===== src/rtl/rc4_pkg.sv =====
// Shared RC4 definitions: PRGA state encoding, S-box/byte widths and the
// per-byte cycle cost of the PRGA engine.
package rc4_pkg;

   localparam int unsigned SBOX_AW  = 8;
   localparam int unsigned BYTE_W   = 8;
   localparam int unsigned PRGA_CPB = 6;

   typedef enum logic [3:0] {
      IDLE,
      REQ_LEN,
      GET_LEN,
      REQ_I,
      GET_I,
      GET_J,
      WR_J,
      REQ_PAD,
      GET_PAD
   } prga_state_t;

endpackage


===== src/rtl/rc4_prga.sv =====
// RC4 PRGA + decrypt: walks the length-prefixed ciphertext in ct_mem, permutes
// S in place through s_mem's single port and writes plaintext to pt_mem.
module rc4_prga
   import rc4_pkg::*;
#(
   parameter int unsigned MSG_AW = 8
) (
   input  logic               clk,
   input  logic               rst,
   input  logic               en,
   output logic               rdy,
   output logic [SBOX_AW-1:0] s_addr,
   input  logic [BYTE_W-1:0]  s_rddata,
   output logic [BYTE_W-1:0]  s_wrdata,
   output logic               s_wren,
   output logic [MSG_AW-1:0]  ct_addr,
   input  logic [BYTE_W-1:0]  ct_rddata,
   output logic [MSG_AW-1:0]  pt_addr,
   output logic [BYTE_W-1:0]  pt_wrdata,
   output logic               pt_wren
);

   prga_state_t         state;
   logic [SBOX_AW-1:0]  i;
   logic [SBOX_AW-1:0]  j;
   logic [BYTE_W-1:0]   k;
   logic [BYTE_W-1:0]   len;
   logic [BYTE_W-1:0]   si;
   logic [BYTE_W-1:0]   sj;
   logic [SBOX_AW-1:0]  j_next;
   logic                s_wr;
   logic                pt_wr;

   always_ff @(posedge clk) begin
      if (rst) begin
         state <= IDLE;
         i     <= '0;
         j     <= '0;
         k     <= '0;
         len   <= '0;
         si    <= '0;
         sj    <= '0;
      end else begin
         case (state)
            IDLE: begin
               if (en) state <= REQ_LEN;
            end
            REQ_LEN: state <= GET_LEN;
            GET_LEN: begin
               len   <= ct_rddata;
               i     <= 8'd1;
               j     <= '0;
               k     <= 8'd1;
               state <= (ct_rddata == '0) ? IDLE : REQ_I;
            end
            REQ_I: state <= GET_I;
            GET_I: begin
               si    <= s_rddata;
               j     <= j_next;
               state <= GET_J;
            end
            GET_J: begin
               sj    <= s_rddata;
               state <= WR_J;
            end
            WR_J:    state <= REQ_PAD;
            REQ_PAD: state <= GET_PAD;
            GET_PAD: begin
               if (k == len) begin
                  state <= IDLE;
               end else begin
                  k     <= k + 8'd1;
                  i     <= i + 8'd1;
                  state <= REQ_I;
               end
            end
            default: state <= IDLE;
         endcase
      end
   end

   // ct_addr stays on k from REQ_I to GET_PAD so ct_rddata lines up with the pad byte
   always_comb begin
      rdy       = 1'b0;
      s_addr    = '0;
      s_wrdata  = '0;
      s_wr      = 1'b0;
      ct_addr   = '0;
      pt_addr   = '0;
      pt_wrdata = '0;
      pt_wr     = 1'b0;
      j_next    = j + s_rddata;
      case (state)
         IDLE: rdy = 1'b1;
         REQ_LEN: ct_addr = '0;
         GET_LEN: begin
            pt_addr   = '0;
            pt_wrdata = ct_rddata;
            pt_wr     = 1'b1;
         end
         REQ_I: begin
            s_addr  = i;
            ct_addr = MSG_AW'(k);
         end
         GET_I: begin
            s_addr  = j_next;
            ct_addr = MSG_AW'(k);
         end
         GET_J: begin
            s_addr   = i;
            s_wrdata = s_rddata;
            s_wr     = 1'b1;
            ct_addr  = MSG_AW'(k);
         end
         WR_J: begin
            s_addr   = j;
            s_wrdata = si;
            s_wr     = 1'b1;
            ct_addr  = MSG_AW'(k);
         end
         REQ_PAD: begin
            s_addr  = si + sj;
            ct_addr = MSG_AW'(k);
         end
         GET_PAD: begin
            ct_addr   = MSG_AW'(k);
            pt_addr   = MSG_AW'(k);
            pt_wrdata = s_rddata ^ ct_rddata;
            pt_wr     = 1'b1;
         end
         default: ;
      endcase
   end

   // reset must never let a half-finished swap or plaintext byte reach memory
   assign s_wren  = s_wr  & ~rst;
   assign pt_wren = pt_wr & ~rst;

endmodule

===== config.mk =====
export PLATFORM = asap7
export DESIGN_NAME = rc4_prga
export DESIGN_NICKNAME = d
export VERILOG_FILES = /design/src/rtl/rc4_pkg.sv /design/src/rtl/rc4_prga.sv
export SDC_FILE = /design/constraint.sdc
export NUM_CORES = 1
export LEC_CHECK = 0
export BUFFER_PORTS_ARGS = -buffer_cell BUFx2_ASAP7_75t_R
export CORE_MARGIN = 1.5
export CORE_UTILIZATION = 58
export CORNER = TC
export DETAILED_ROUTE_END_ITERATION = 8
export PLACE_DENSITY = 0.93
export SLEW_MARGIN = 10
export SYNTH_ARGS = -nofsm -noshare
export SYNTH_HDL_FRONTEND = slang
export SYNTH_SLANG_ARGS = --single-unit

===== constraint.sdc =====
# times in ps, capacitances in fF
create_clock -name clk -period 400 [get_ports clk]
set_clock_uncertainty 20 [all_clocks]
set_input_delay 40 -clock clk [delete_from_list [all_inputs] [get_ports clk]]
set_output_delay 40 -clock clk [all_outputs]
set_load 1 [all_outputs]

== Word level (Yosys, flattened, before mapping) ==
Cells that the tools add are included.
Storage, ports and cells
  bits in registers: 52
  input bits: 19
  output and inout bits: 43
  logic and storage cells: 52
Cells by class
  $add $sub $neg: 4
  eq/ne operators: 11
  mux-type cells: 17
  bitwise operators: 4
  reduce and logical (&&, ||, !) cells: 9
Operator list (number)
  $pmux W8 S2: 5
  $pmux W4 S9: 1
  $mux W8: 4
  $pmux W8 S4: 1
  $add A8 B1 Y8 const B: 2
  $add A8 B8 Y8: 2
  $eq A4 B3 Y1 const B: 4
  $eq A4 B2 Y1 const B: 2
  $eq A8 B8 Y1: 1
  $logic_not A8 Y1: 1
  $xor A8 B8 Y8: 1
  $reduce_or A2 Y1: 3
  $reduce_or A6 Y1: 1
  $eq A4 B1 Y1 const B: 1
  $eq A4 B4 Y1 const B: 1
  $logic_not A4 Y1: 1
  $mux W2: 2
  $mux W4: 1
  $ne A2 B2 Y1 const B: 2
  $reduce_bool A2 Y1: 2
  $mux W1: 3
  $and A1 B1 Y1: 2
  $reduce_and A2 Y1: 1
  $not A1 Y1: 1

== Depth between registers and ports, before layout ==
Gate-level depths: netlist of run 1.
  depth after elaboration: 4
  depth in mapped cells: 9
  mapped depth without buffers: 9

== Worst setup path after synthesis of run 1 ==
No wires, ideal clock.
  path kind: reg2reg
  start point: register state[2]
  end point: register k[6]
  library setup time: 17.3 ps
  arrival time: 318.3 ps
  required time: 362.7 ps
  setup slack: 44.5 ps
  cell stages (with the launch flop): 10
  buffers on the path: 2
  period minus slack after synthesis: 355.5 ps
  cell sequence: DFFHQNx1 > BUFx6f > NAND2x2 > OR3x1 > BUFx6f > AO21x2 > AO21x2 > OR5x1 > XOR2x2 > AND2x2
On the way
  longest elaborated chain between the ends: 3
  elaborated cells between the ends (all ways): 6
  those cells by class: eq/ne: 3; mux: 1; reduce/logical: 2
RTL lines
  start: declaration: RTL line rc4_prga.sv:23  | prga_state_t state;
  start signal: assignment: RTL line rc4_prga.sv:54  | state <= (ct_rddata == '0) ? IDLE : REQ_I;
  $eq A4 B4 Y1 or $eq A4 B2 Y1 (tied branches): RTL line rc4_prga.sv:44  | case (state)
  $ne A2 B2 Y1 (no source line) or $reduce_bool A2 Y1 (tied branches)
  $reduce_and A2 Y1 (no source line)
  end signal: assignment: RTL line rc4_prga.sv:72  | k <= k + 8'd1;
  end: declaration: RTL line rc4_prga.sv:26  | logic [BYTE_W-1:0] k;
Parallel ways exist; a longest one is shown, timed or not.
A chain may end at the register's enable or synchronous reset.

== Worst setup path after layout of run 1 ==
  start point: register si[1]
  end point: output s_addr[7]
On the way
  longest elaborated chain between the ends: 2
RTL lines
  start: declaration: RTL line rc4_prga.sv:28  | logic [BYTE_W-1:0] si;
  start signal: assignment: RTL line rc4_prga.sv:58  | si <= s_rddata;
  $add A8 B8 Y8: RTL line rc4_prga.sv:122  | s_addr = si + sj;
  $pmux W8 S4: RTL line rc4_prga.sv:93  | case (state)
  end: declaration: RTL line rc4_prga.sv:12  | output logic [SBOX_AW-1:0] s_addr,
No other way between the ends.

==> results of run 1 <==
[sequential cells by signal, summed over array words and instances, names as in the netlist]
register and count:
state 4, i 8, si 8, k 8, len 8, sj 8
j 8
[final cells by class]
cell class | instances | area (um^2)
multi-input cells | 305 | 33.9
fillers | 370 | 27.9
flip-flops and latches | 52 | 15.2
repair buffers | 114 | 9.00
well taps | 70 | 2.04
inverters | 37 | 1.68
clock buffers | 8 | 0.627
[stage by stage]
step | cell area (um^2) | utilization, % | hold slack (ps) | total power [mW]
after detailed placement | 59.2 | 65.6 | 52.6 | 0.260
after CTS | 61.6 | 68.2 | 0.256 | 0.326
after global routing | 62.4 | 69.1 | 0.201 | 0.338
after global placement | 59.2 | 65.6 | 51.7 | 0.259
after floorplan | 53.6 | - | 39.4 | 0.246
final | 62.4 | 69.1 | 1.89 | 0.330
[how the worst max path moves through the flow]
| stage | startpoint | endpoint | cells after the start |
|---|---|---|---|
| 3_3_place_gp | si[1]$_SDFFE_PP0P_ | s_addr[6] | 9 |
| 2_1_floorplan | state[2]$_SDFFE_PP0P_ | k[6]$_SDFFE_PP0P_ | 9 |
| 4_1_cts | si[1]$_SDFFE_PP0P_ | s_addr[6] | 9 |
| 6_report | si[1]$_SDFFE_PP0P_ | s_addr[7] | 8 |
| 3_5_place_dp | si[1]$_SDFFE_PP0P_ | s_addr[6] | 9 |
| 5_1_grt | si[1]$_SDFFE_PP0P_ | s_addr[7] | 8 |
[cells in the mapped netlist, types with 6 or more instances]
library cell	n
NAND2x1	35
AO21x1	15
XOR2x2	10
MAJx2	13
AND2x2	17
XNOR2x2	27
OAI21x1	26
DFFHQNx1	52
OA211x2	23
OA21x2	18
OR4x1	6
NOR2x1	31
INVx1	36
OR3x1	11
OR2x2	7
AND3x1	23
BUFx2	33
AND4x1	6
[layout by cell type (no fill, tap or decap), types with 22 or more instances in the layout]
| master | count |
|---|---|
| OA211x2 | 23 |
| BUFx2 | 78 |
| INVx1 | 34 |
| XNOR2x2 | 27 |
| DFFHQNx1 | 52 |
| AND3x1 | 22 |
| NOR2x1 | 31 |
| NAND2x1 | 35 |
| OAI21x1 | 26 |
| BUFx3 | 42 |
[report_power, final]
group	internal, mW	switching [mW]
combinational	0.0442	0.0447
sequential	0.164	0.00692
clock	0.0222	0.0483
[cell families after synthesis]
logic type,synth area share [%]
buffers and inverters,8.65
AND/OR/NAND/NOR,24.5
AO/OA/AOI/OAI,23.6
adder cells (fa/ha/maj),3.94
XOR/XNOR,11.1
flip-flops,28.3
[timing repair]
action	in CTS	in global routing
setup buffers	9	6
setup endpoints to repair	6	16
hold buffers	12	2
resized for setup	5	4
hold endpoints to repair	14	2
pin swaps	4	1
[per-layer routing]
metal,vias to the layer above,global-route usage (%),part of all wire [%]
M7,-,0,0
M3,361,19.1,53
M5,0,2.22,3.5
M4,69,2.85,12
M2,2286,18.3,32
M1,1637,-,-
M6,0,0,0
==> impl_summary.md, run 1 <==
Cells and area
The area overhead of the layout relative to synthesis is 16.3%. The number of nets in the final layout is 536. The post-route netlist has 48.8% of its cells at a drive strength greater than 1.

The number of antenna diodes in the final layout is 0. For this run, the number of standard cells in the final layout without fillers is 586.

Worst setup path
The nature of the critical path endpoint is an output port. Along the worst path, the maximum fanout reaches 5. The setup path with the least slack is of type reg -> out. The data arrival at the endpoint of the critical path is 379 ps.

Setup slack on the worst reg-to-reg path comes out at 36 ps. Together, buffers and inverters on the worst path number 1. The startpoint identified for the worst register-to-register timing path is state[2]$_SDFFE_PP0P_.

Measured in cells, the most critical reg-to-reg path has a length of 9. The peak per-stage delay on the critical path is 75 ps. The endpoint identified for the worst register-to-register timing path is k[6]$_SDFFE_PP0P_. Counting stages on the worst path, the most repeated cell is MAJx2. The data required time at the worst endpoint is 340 ps. The standard cell with the maximum stage delay on the critical path is DFFHQNx1. The signal on the critical path passes through OA22x2, OR3x1, AO32x1, MAJx2, MAJx2, OA21x2, OR5x1, BUFx3.

The kind of cell adding the most delay to the critical path is compound AO/OA/AOI/OAI gates. STA classifies the critical path startpoint as a flip-flop.

Min path
For hold timing, the worst endpoint is j[3]$_SDFFE_PP0P_. The tightest min-delay check is of the in -> reg type. The worst min-delay path startpoint is rst.

The number of instances on the worst hold path is 2.

STA
Setup violations remaining at the end of the flow were counted as 3. In this run the tightest slew margin relative to its limit is 70.0%. Dividing the final minimum period by the clock period gives 110%. The actual slew at the worst max-slew pin is 96.1 ps. After layout, the worst setup slack is -39.0 ps. The total count of max-transition violations in the final report is 0. Based on the critical path, the design can be clocked at up to 2280 MHz. Summed over all failing endpoints, the final setup total negative slack is -94.6 ps.

The time the worst path needs with I/O delays and setup is 439 ps. Setup repair after global routing could not meet its margin everywhere. The count of final hold-check violations is 0.

Global route
Entering global routing, the biggest net connects 23 pins. The wire length of the first global-routing pass is 1.89 mm. The number of global-route vias before repair is 3993. The total congestion overflow after global routing is 0. The overall routing resource usage is 8.80%.

Drt
The starting DRC count in detailed routing is 77. Wires add up to 1.20 mm. After detailed routing, the M4 layer carries 144 um of wire. For this run, design rule violations remaining after detail routing come to 0.

The routed length per placed instance is 2.04 um. For this block, the via count after detailed routing is 4353. Once detail routing completed, the nets flagged for antenna violations numbered 0. The wire length on M2 is 381 um. The pre-antenna-repair detailed-routing pass consisted of 4 iterations. The routed design uses 629 um of M3 wire. The number of vias per cell after detailed routing is 7.43.

Floorplanning
The number of placement rows is 35. The die is 12.6 um tall. The horizontal die dimension is 12.6 um. 62 I/O pins were placed. In this run the standard cell core region covers 90.3 um^2.

The die covers 159 um^2. The effective utilization at floorplan is 59.4%.

Placement
In this run the tool buffered the top-level ports with 61 buffer cells. The post-placement worst setup slack is 19.8 ps. The number of cells after detailed placement is 549.

Detailed placement ended at an HPWL of 880 um. The global placement routability congestion is 0.569.

Logic synthesis
Of all flip-flops after synthesis, the portion carrying an async set or reset was 0%. In this run the cell area of the synthesized design comes to 53.6 um^2. Sorting the synthesized cells by area gives the leading types as DFFHQNx1 (28%), XNOR2x2 (8.1%), NAND2x1 (5.7%). The count of different cell masters after synthesis is 34. The synthesized design devotes to its leading area cell type 28.3% of total area. The synthesized area divided by synthesized cell count is 0.124 um^2. For this run, the register share of the synthesized area comes to 28.3%. The synthesized design contains 52 register bits. In the synthesized netlist the dominant register cell turns out to be DFFHQNx1. The gate count of the mapped netlist is 431. The synthesized design spends more area on one cell type than any other, namely DFFHQNx1.

The number of nets in the synthesized netlist is 452. The total number of yosys warnings is 1.

Pwr
In this run the power density over the cells is 5290 nW/um^2. The worst IR drop on VDD is 2.17 mV. The leakage power of the design is 65.7 nW.

Clocking
The clock transition at the registers of the reported paths is 47 ps. The CTS tree is built. The tree is rooted in a BUFx2.

The count of H-tree levels built during CTS is 2. Counting every sink on the clock net gives 52. No sink is reached through more buffers than the 2 on the longest clock path. The clock latency of the later-clocked register in the worst-skew pair is 59 ps.

The number of clock buffers inserted by TritonCTS is 5.

Run
Across the run, the number of max-cap violations was 0.

Run status
The checks that failed: setup timing. The flow ran to the end, but the final reports show violations.
(Power assumes the default switching activity.)
==> inputs of run 2 (changes only) <==
CORE_MARGIN = default   (was 1.5)
SETUP_SLACK_MARGIN = 30.0   (was default)
==> impl_summary.md, run 2 (synthesized netlist as in run 1, its figures left out) <==
Worst setup path
The capture point of the worst reg-to-reg path is k[6]$_SDFFE_PP0P_. The start point of the critical path is si[1]$_SDFFE_PP0P_. The worst setup path endpoint is s_addr[7]. The nature of the critical path endpoint is an output port. The launching element type of the critical path is a flip-flop. The critical path class is reg -> out. The setup slack on the worst flop-to-flop path is 30 ps (-6 ps). The biggest fanout along the worst timing path came to 4 (-1). The data arrival at the endpoint of the critical path is 382 ps (+3 ps). The depth of the worst register-to-register path was 8 (-1). The worst register-to-register path begins at state[0]$_SDFFE_PP0P_. The data required time at the worst endpoint is 340 ps (about the same).

Global route
The overall routing resource usage is 10.8% (+2.0 points). The number of global-route vias before repair is 3967 (-0.65%). The maximum number of pins on one net before global-route repair is 26 (+13%). The total congestion overflow after global routing is 0 (unchanged).

The wire length of the first global-routing pass is 1.91 mm (+1.3%).

Pwr
The share of total power in the clock network is 20.7% (-0.6 points). The switching portion of total power is 30.5% (+0.23 points). The sequential power share is 50.2% (-1.5 points). The total power of the final layout was 0.342 mW (+3.5%).

The internal power is 0.237 mW (+3.1%). The worst IR drop on VDD is 2.08 mV (-3.8%). The leakage power of the design is 70.7 nW (+7.6%).

The power density normalized to cell area is 5290 nW/um^2 (about the same). The switching power summed over all nets was 0.104 mW (+4.3%). The combinational share of power is 29.0% (+2.1 points).

Floorplanning
The vertical extent of the die is 11.6 um (-7.9%). The effective utilization at floorplan is 59.4% (unchanged). The horizontal die dimension came to 11.6 um (-7.9%). The die area is 135 um^2 (-15%). The placeable core area is 90.3 um^2 (unchanged). The number of top-level pins is 62 (unchanged). The number of placement rows is 35 (unchanged).

Drt
The routed length on M3 was 633 um (+0.64%). The total iterations of the first detailed-routing run came to 4 (unchanged). The overall via count from detail_route was 4438 (+2.0%). The number of vias per cell after detailed routing is 7.41 (-0.26%). The total wirelength of the detailed-routed design is 1.27 mm (+6.3%).

The starting DRC count in detailed routing is 104 (+35%). The remaining number of nets flagged by the antenna check after routing came to 0 (unchanged). The highest layer touched by signal routing is M5. The wire length on M2 is 425 um (+12%). The DRC violations left is 0 (unchanged).

The detailed-routed wire length on M4 is 150 um (+4.2%). The routed length per placed instance is 2.13 um (+4.0%).

Cells and area
The area overhead of the layout relative to synthesis is 20.3%. The fraction of final layout cells with drive strength greater than 1 is 51.2% (+2.4 points). The utilization after layout is 71.4% (+2.4 points). The number of antenna cells inserted is 0 (unchanged). The top cell types in the final layout, fill and taps aside, are BUFx2 (75), DFFHQNx1 (51), BUFx3 (46). Leaving out fill and tap cells, the most frequent cell in the layout is BUFx2. The number of nets in the final layout is 549 (+2.4%).

Clocking
The clock sink total is 52 (unchanged). The number of clock buffers inserted by TritonCTS is 5 (unchanged). The maximum root-to-sink buffer count is 2 (unchanged). The clock latency of the later-clocked register in the worst-skew pair is 59 ps (about the same).

The clock transition at the registers of the reported paths was 48 ps (about the same). The clock root buffer is BUFx2. The CTS tree is built. The count of H-tree levels built during CTS is 2 (unchanged).

STA
The final-layout worst hold slack is 6.68 ps (+4.79 ps). The actual slew at the worst max-slew pin came to 98.7 ps (+2.58 ps). Setup repair after global routing could not meet its margin everywhere. The count of final hold-check violations was 0 (unchanged).

The total of endpoints with negative setup slack in the final report is 4 (+1). The share of the clock period used by the worst path is 111% (+0.81 points). The post-route setup TNS is -88.2 ps (+6.49 ps). The time the worst path needs with I/O delays and setup was 442 ps (+3.23 ps). The worst slew margin relative to its limit is 69.2% (-0.81 points). The post-route worst setup slack is -42.2 ps (-3.23 ps).

The total count of max-transition violations in the final report is 0 (unchanged). The highest achievable clock rate came to 2260 MHz (-0.73%).

Run status
The final reports fail on setup timing. The run finished, with violations left.

Run
The number of violations of the max-capacitance limit is 0 (unchanged).

Placement
The post-placement worst setup slack is 16.6 ps (-3.22 ps). The number of port buffers was 61 (unchanged). The global placement routability congestion is 0.632 (+11%).

The total half-perimeter wirelength after legalization and detailed placement was 871 um (-1.0%).

Min path
The class of the most critical hold timing path is in -> reg.
-- run 2: worst min-delay path by stage --
| stage | slack (ps) | from | depth (start not counted) | endpoint |
|---|---|---|---|---|
| floorplan | 39 | ct_rddata[0] | 1 | len[0]$_SDFFE_PP0P_ |
| global placement | 53 | sj[7]$_SDFFE_PP0P_ | 2 | sj[7]$_SDFFE_PP0P_ |
| detailed placement | 53 | sj[7]$_SDFFE_PP0P_ | 2 | sj[7]$_SDFFE_PP0P_ |
| CTS | 6 | ct_rddata[7] | 3 | len[7]$_SDFFE_PP0P_ |
| global route | 3 | ct_rddata[7] | 3 | len[7]$_SDFFE_PP0P_ |
| finish | 7 | ct_rddata[7] | 3 | len[7]$_SDFFE_PP0P_ |
-- run 2: layer usage --
metal / vias up / global-route usage (%)
M7: - / 0
M5: 0 / 3.06
M4: 67 / 2.60
M6: 0 / 0
M3: 373 / 22.5
M1: 1665 / -
M2: 2333 / 24.2
-- run 2: power groups by stage --
stage                     combinational (mW)  clock [mW]  sequential, mW
after global routing                   0.102      0.0751           0.172
after global placement                0.0783           0           0.179
after CTS                             0.0890      0.0710           0.172
after floorplan                       0.0697           0           0.176
final                                 0.0992      0.0708           0.172
after detailed placement              0.0790           0           0.180
-- run 2: worst max-delay path, stage by stage, from the launching register on --
cell	delay (ps)
DFFHQNx1	73
OA22x2	39
OR3x1	30
AO32x1	33
MAJx2	33
MAJx2	31
OA21x2	25
OR5x1	38
BUFx3	21
-- run 2: repair_timing --
action | 4_1_cts | 5_1_grt
pin swaps | 15 | 13
hold endpoints to repair | 17 | 0
resized for setup | 25 | 10
hold buffers | 15 | 0
endpoints found under the setup margin | 32 | 23
setup buffers | 15 | 11
gates cloned | 0 | 2
-- run 2: layout make-up --
| type | count | area, um^2 |
|---|---|---|
| inverters | 37 | 1.72 |
| multi-input cells | 306 | 34.2 |
| well taps | 70 | 2.04 |
| clock buffers | 8 | 0.627 |
| fillers | 366 | 25.8 |
| repair buffers | 126 | 10.7 |
| flip-flops and latches | 52 | 15.2 |
-- run 2: per-stage QoR --
stage / std cells / area, um^2
floorplan: 431 / 53.6
global placement: 548 / 59.2
detailed placement: 548 / 59.2
CTS: 586 / 62.8
global route: 599 / 64.5
finish: 599 / 64.5
==> inputs of run 3 (changes only) <==
SKIP_CTS_REPAIR_TIMING = 1   (was default)
==> impl_summary.md, run 3 (synthesized netlist as in run 1, its figures left out) <==
Run status
The flow ran to the end, but the final reports show violations. The checks that failed: setup timing.

Pwr
The power density normalized to cell area is 5270 nW/um^2 (-0.50%). The internal power is 0.234 mW (-1.5%). The leakage power of the design is 69.5 nW (-1.8%). The share of total power in the clock network is 21.2% (+0.5 points). The combinational share of power is 27.6% (-1.4 points).

The switching portion of total power is 30.4% (-0.049 points). The worst IR drop on VDD is 2.08 mV (about the same). The sequential power share is 51.2% (+1.0 points).

The switching power summed over all nets is 0.102 mW (-1.7%).

Floorplanning
The vertical extent of the die is 11.6 um (unchanged). The number of top-level pins is 62 (unchanged). The horizontal die dimension is 11.6 um (unchanged).

The die area is 135 um^2 (unchanged). The effective utilization at floorplan is 59.4% (unchanged). The placeable core area is 90.3 um^2 (unchanged). The number of placement rows is 35 (unchanged).

Worst setup path
Walking the worst path, the cells encountered are INVx2, FAx1, MAJx2, MAJx2, MAJx2, MAJx2, XNOR2x2, AO221x1, BUFx3. The startpoint identified for the worst register-to-register timing path is state[0]$_SDFFE_PP0P_. The worst setup path endpoint is s_addr[6]. The critical path class is reg -> out.

The setup slack on the worst flop-to-flop path was 33 ps (+3 ps). The kind of cell adding the most delay to the critical path is adder cells. The nature of the critical path endpoint is an output port. The number of gates on the worst path with buffers counted was 9 (+1).

The capture point of the worst reg-to-reg path is k[7]$_SDFFE_PP0P_. The data arrival at the endpoint of the critical path came to 387 ps (+4 ps). Among all stages on the critical path, the largest delay is contributed by DFFHQNx1. The most numerous cell type found on the critical path is MAJx2. The critical path buffer and inverter count was 2 (+1). The start point of the critical path is si[1]$_SDFFE_PP0P_. The peak per-stage delay on the critical path is 77 ps (+4 ps).

The data required time at the worst endpoint was 340 ps (about the same). The worst setup path is launched from a flip-flop. The depth of the worst register-to-register path came to 9 (+1).

The biggest fanout along the worst timing path is 5 (+1).

Drt
The total wirelength of the detailed-routed design is 1.24 mm (-2.6%). The total iterations of the first detailed-routing run is 4 (unchanged). The remaining number of nets flagged by the antenna check after routing came to 0 (unchanged). The starting DRC count in detailed routing is 121 (+16%). The routed length per placed instance is 2.10 um (-1.1%). The number of vias per cell after detailed routing is 7.50 (+1.3%). The overall via count from detail_route is 4427 (-0.25%). The DRC violations left is 0 (unchanged).

Cells and area
The count of non-filler cells in the finished layout came to 590 (-1.5%). The total of fill cells in the finished design was 351 (-4.1%). The utilization after layout was 70.7% (-0.77 points).

The library cells used most frequently in the layout, excluding fill and tap cells, are BUFx2 (76), DFFHQNx1 (50), BUFx3 (39). The number of antenna cells inserted is 0 (unchanged). Relative to the synthesized area, the layout overhead comes to 19.0%. The fraction of final layout cells with drive strength greater than 1 is 51.3% (+0.12 points).

The most frequent standard cell in the layout excluding fill and tap cells is BUFx2. The number of nets in the final layout was 540 (-1.6%).

Clocking
The clock transition at the registers of the reported paths was 48 ps (about the same). The count of H-tree levels built during CTS is 2 (unchanged). The maximum root-to-sink buffer count is 2 (unchanged). The number of clock buffers inserted by TritonCTS came to 5 (unchanged). The clock root buffer is BUFx2.

TritonCTS built the clock tree. The clock sink total came to 52 (unchanged). The clock latency of the later-clocked register in the worst-skew pair is 59 ps (about the same).

STA
The count of final hold-check violations is 0 (unchanged). The final-layout worst hold slack was 5.70 ps (-0.975 ps). The worst slew margin relative to its limit came to 69.9% (+0.74 points). The post-route worst setup slack came to -46.6 ps (-4.40 ps). The actual slew at the worst max-slew pin is 96.3 ps (-2.38 ps). The time the worst path needs with I/O delays and setup is 447 ps (+4.40 ps). The total count of max-transition violations in the final report was 0 (unchanged). The total of endpoints with negative setup slack in the final report was 4 (unchanged).

The highest achievable clock rate was 2240 MHz (-0.98%). Setup repair after global routing could not meet its margin everywhere. The share of the clock period used by the worst path is 112% (+1.1 points).

Run
The number of violations of the max-capacitance limit is 0 (unchanged).

Min path
The class of the most critical hold timing path is in -> reg.

Placement
The number of cells after detailed placement was 548 (unchanged). The global placement routability congestion is 0.632 (unchanged). The total half-perimeter wirelength after legalization and detailed placement was 871 um (unchanged). The number of port buffers came to 61 (unchanged).

Global route
The total congestion overflow after global routing is 0 (unchanged). The overall routing resource usage is 10.2% (-0.63 points). The wire length of the first global-routing pass was 1.81 mm (-5.6%).

The maximum number of pins on one net before global-route repair came to 26 (unchanged). The number of global-route vias before repair was 3803 (-4.1%).
[run 3: changes by cell type in the layout (fill, tap and decap cells not counted), sizes merged]
cell	change
BUF	-8
AND4	-1
[run 3: final cells by class]
cell class,count,area (um^2),share of cell area [%]
inverters,37,1.75,2.74
multi-input cells,305,34.2,53.6
flip-flops and latches,52,15.2,23.8
repair buffers,118,9.99,15.6
clock buffers,8,0.627,0.982
well taps,70,2.04,3.20
[run 3: power by group through the flow]
stage	registers [mW]	clock network, mW	logic (mW)
finish	0.172	0.0713	0.0929
global route	0.172	0.0751	0.0963
CTS	0.172	0.0710	0.0794
detailed placement	0.180	0	0.0790
global placement	0.179	0	0.0783
floorplan	0.176	0	0.0697
[run 3: worst min-delay path by stage]
stage / to / start / depth (start not counted)
after floorplan: len[0]$_SDFFE_PP0P_ / ct_rddata[0] / 1
after global placement: sj[7]$_SDFFE_PP0P_ / sj[7]$_SDFFE_PP0P_ / 2
after detailed placement: sj[7]$_SDFFE_PP0P_ / sj[7]$_SDFFE_PP0P_ / 2
after CTS: len[7]$_SDFFE_PP0P_ / ct_rddata[7] / 2
after global routing: len[7]$_SDFFE_PP0P_ / ct_rddata[7] / 3
final: len[7]$_SDFFE_PP0P_ / ct_rddata[7] / 3
[run 3: worst min-delay path: stages]
cell and delay, ps:
BUFx2 15, BUFx2 20, OA211x2 31
[run 3: per-layer routing]
layer / global-route usage, % / routed length, um / up-vias
M7: 0 / 0 / -
M3: 20.6 / 627 / 375
M6: 0 / 0 / 0
M4: 2.48 / 150 / 69
M2: 23.6 / 411 / 2339
M5: 2.82 / 51 / 0
M1: - / - / 1644
[run 3: through the flow]
stage / power (mW) / cell area (um^2) / worst slack [ps] / setup TNS, ps
2_1_floorplan: 0.246 / 53.6 / 44.5 / 0
3_3_place_gp: 0.258 / 59.2 / 27.2 / 0
3_5_place_dp: 0.259 / 59.2 / 16.6 / 0
4_1_cts: 0.323 / 59.8 / -56.9 / -162
5_1_grt: 0.344 / 63.8 / -59.7 / -173
6_report: 0.336 / 63.8 / -46.6 / -127
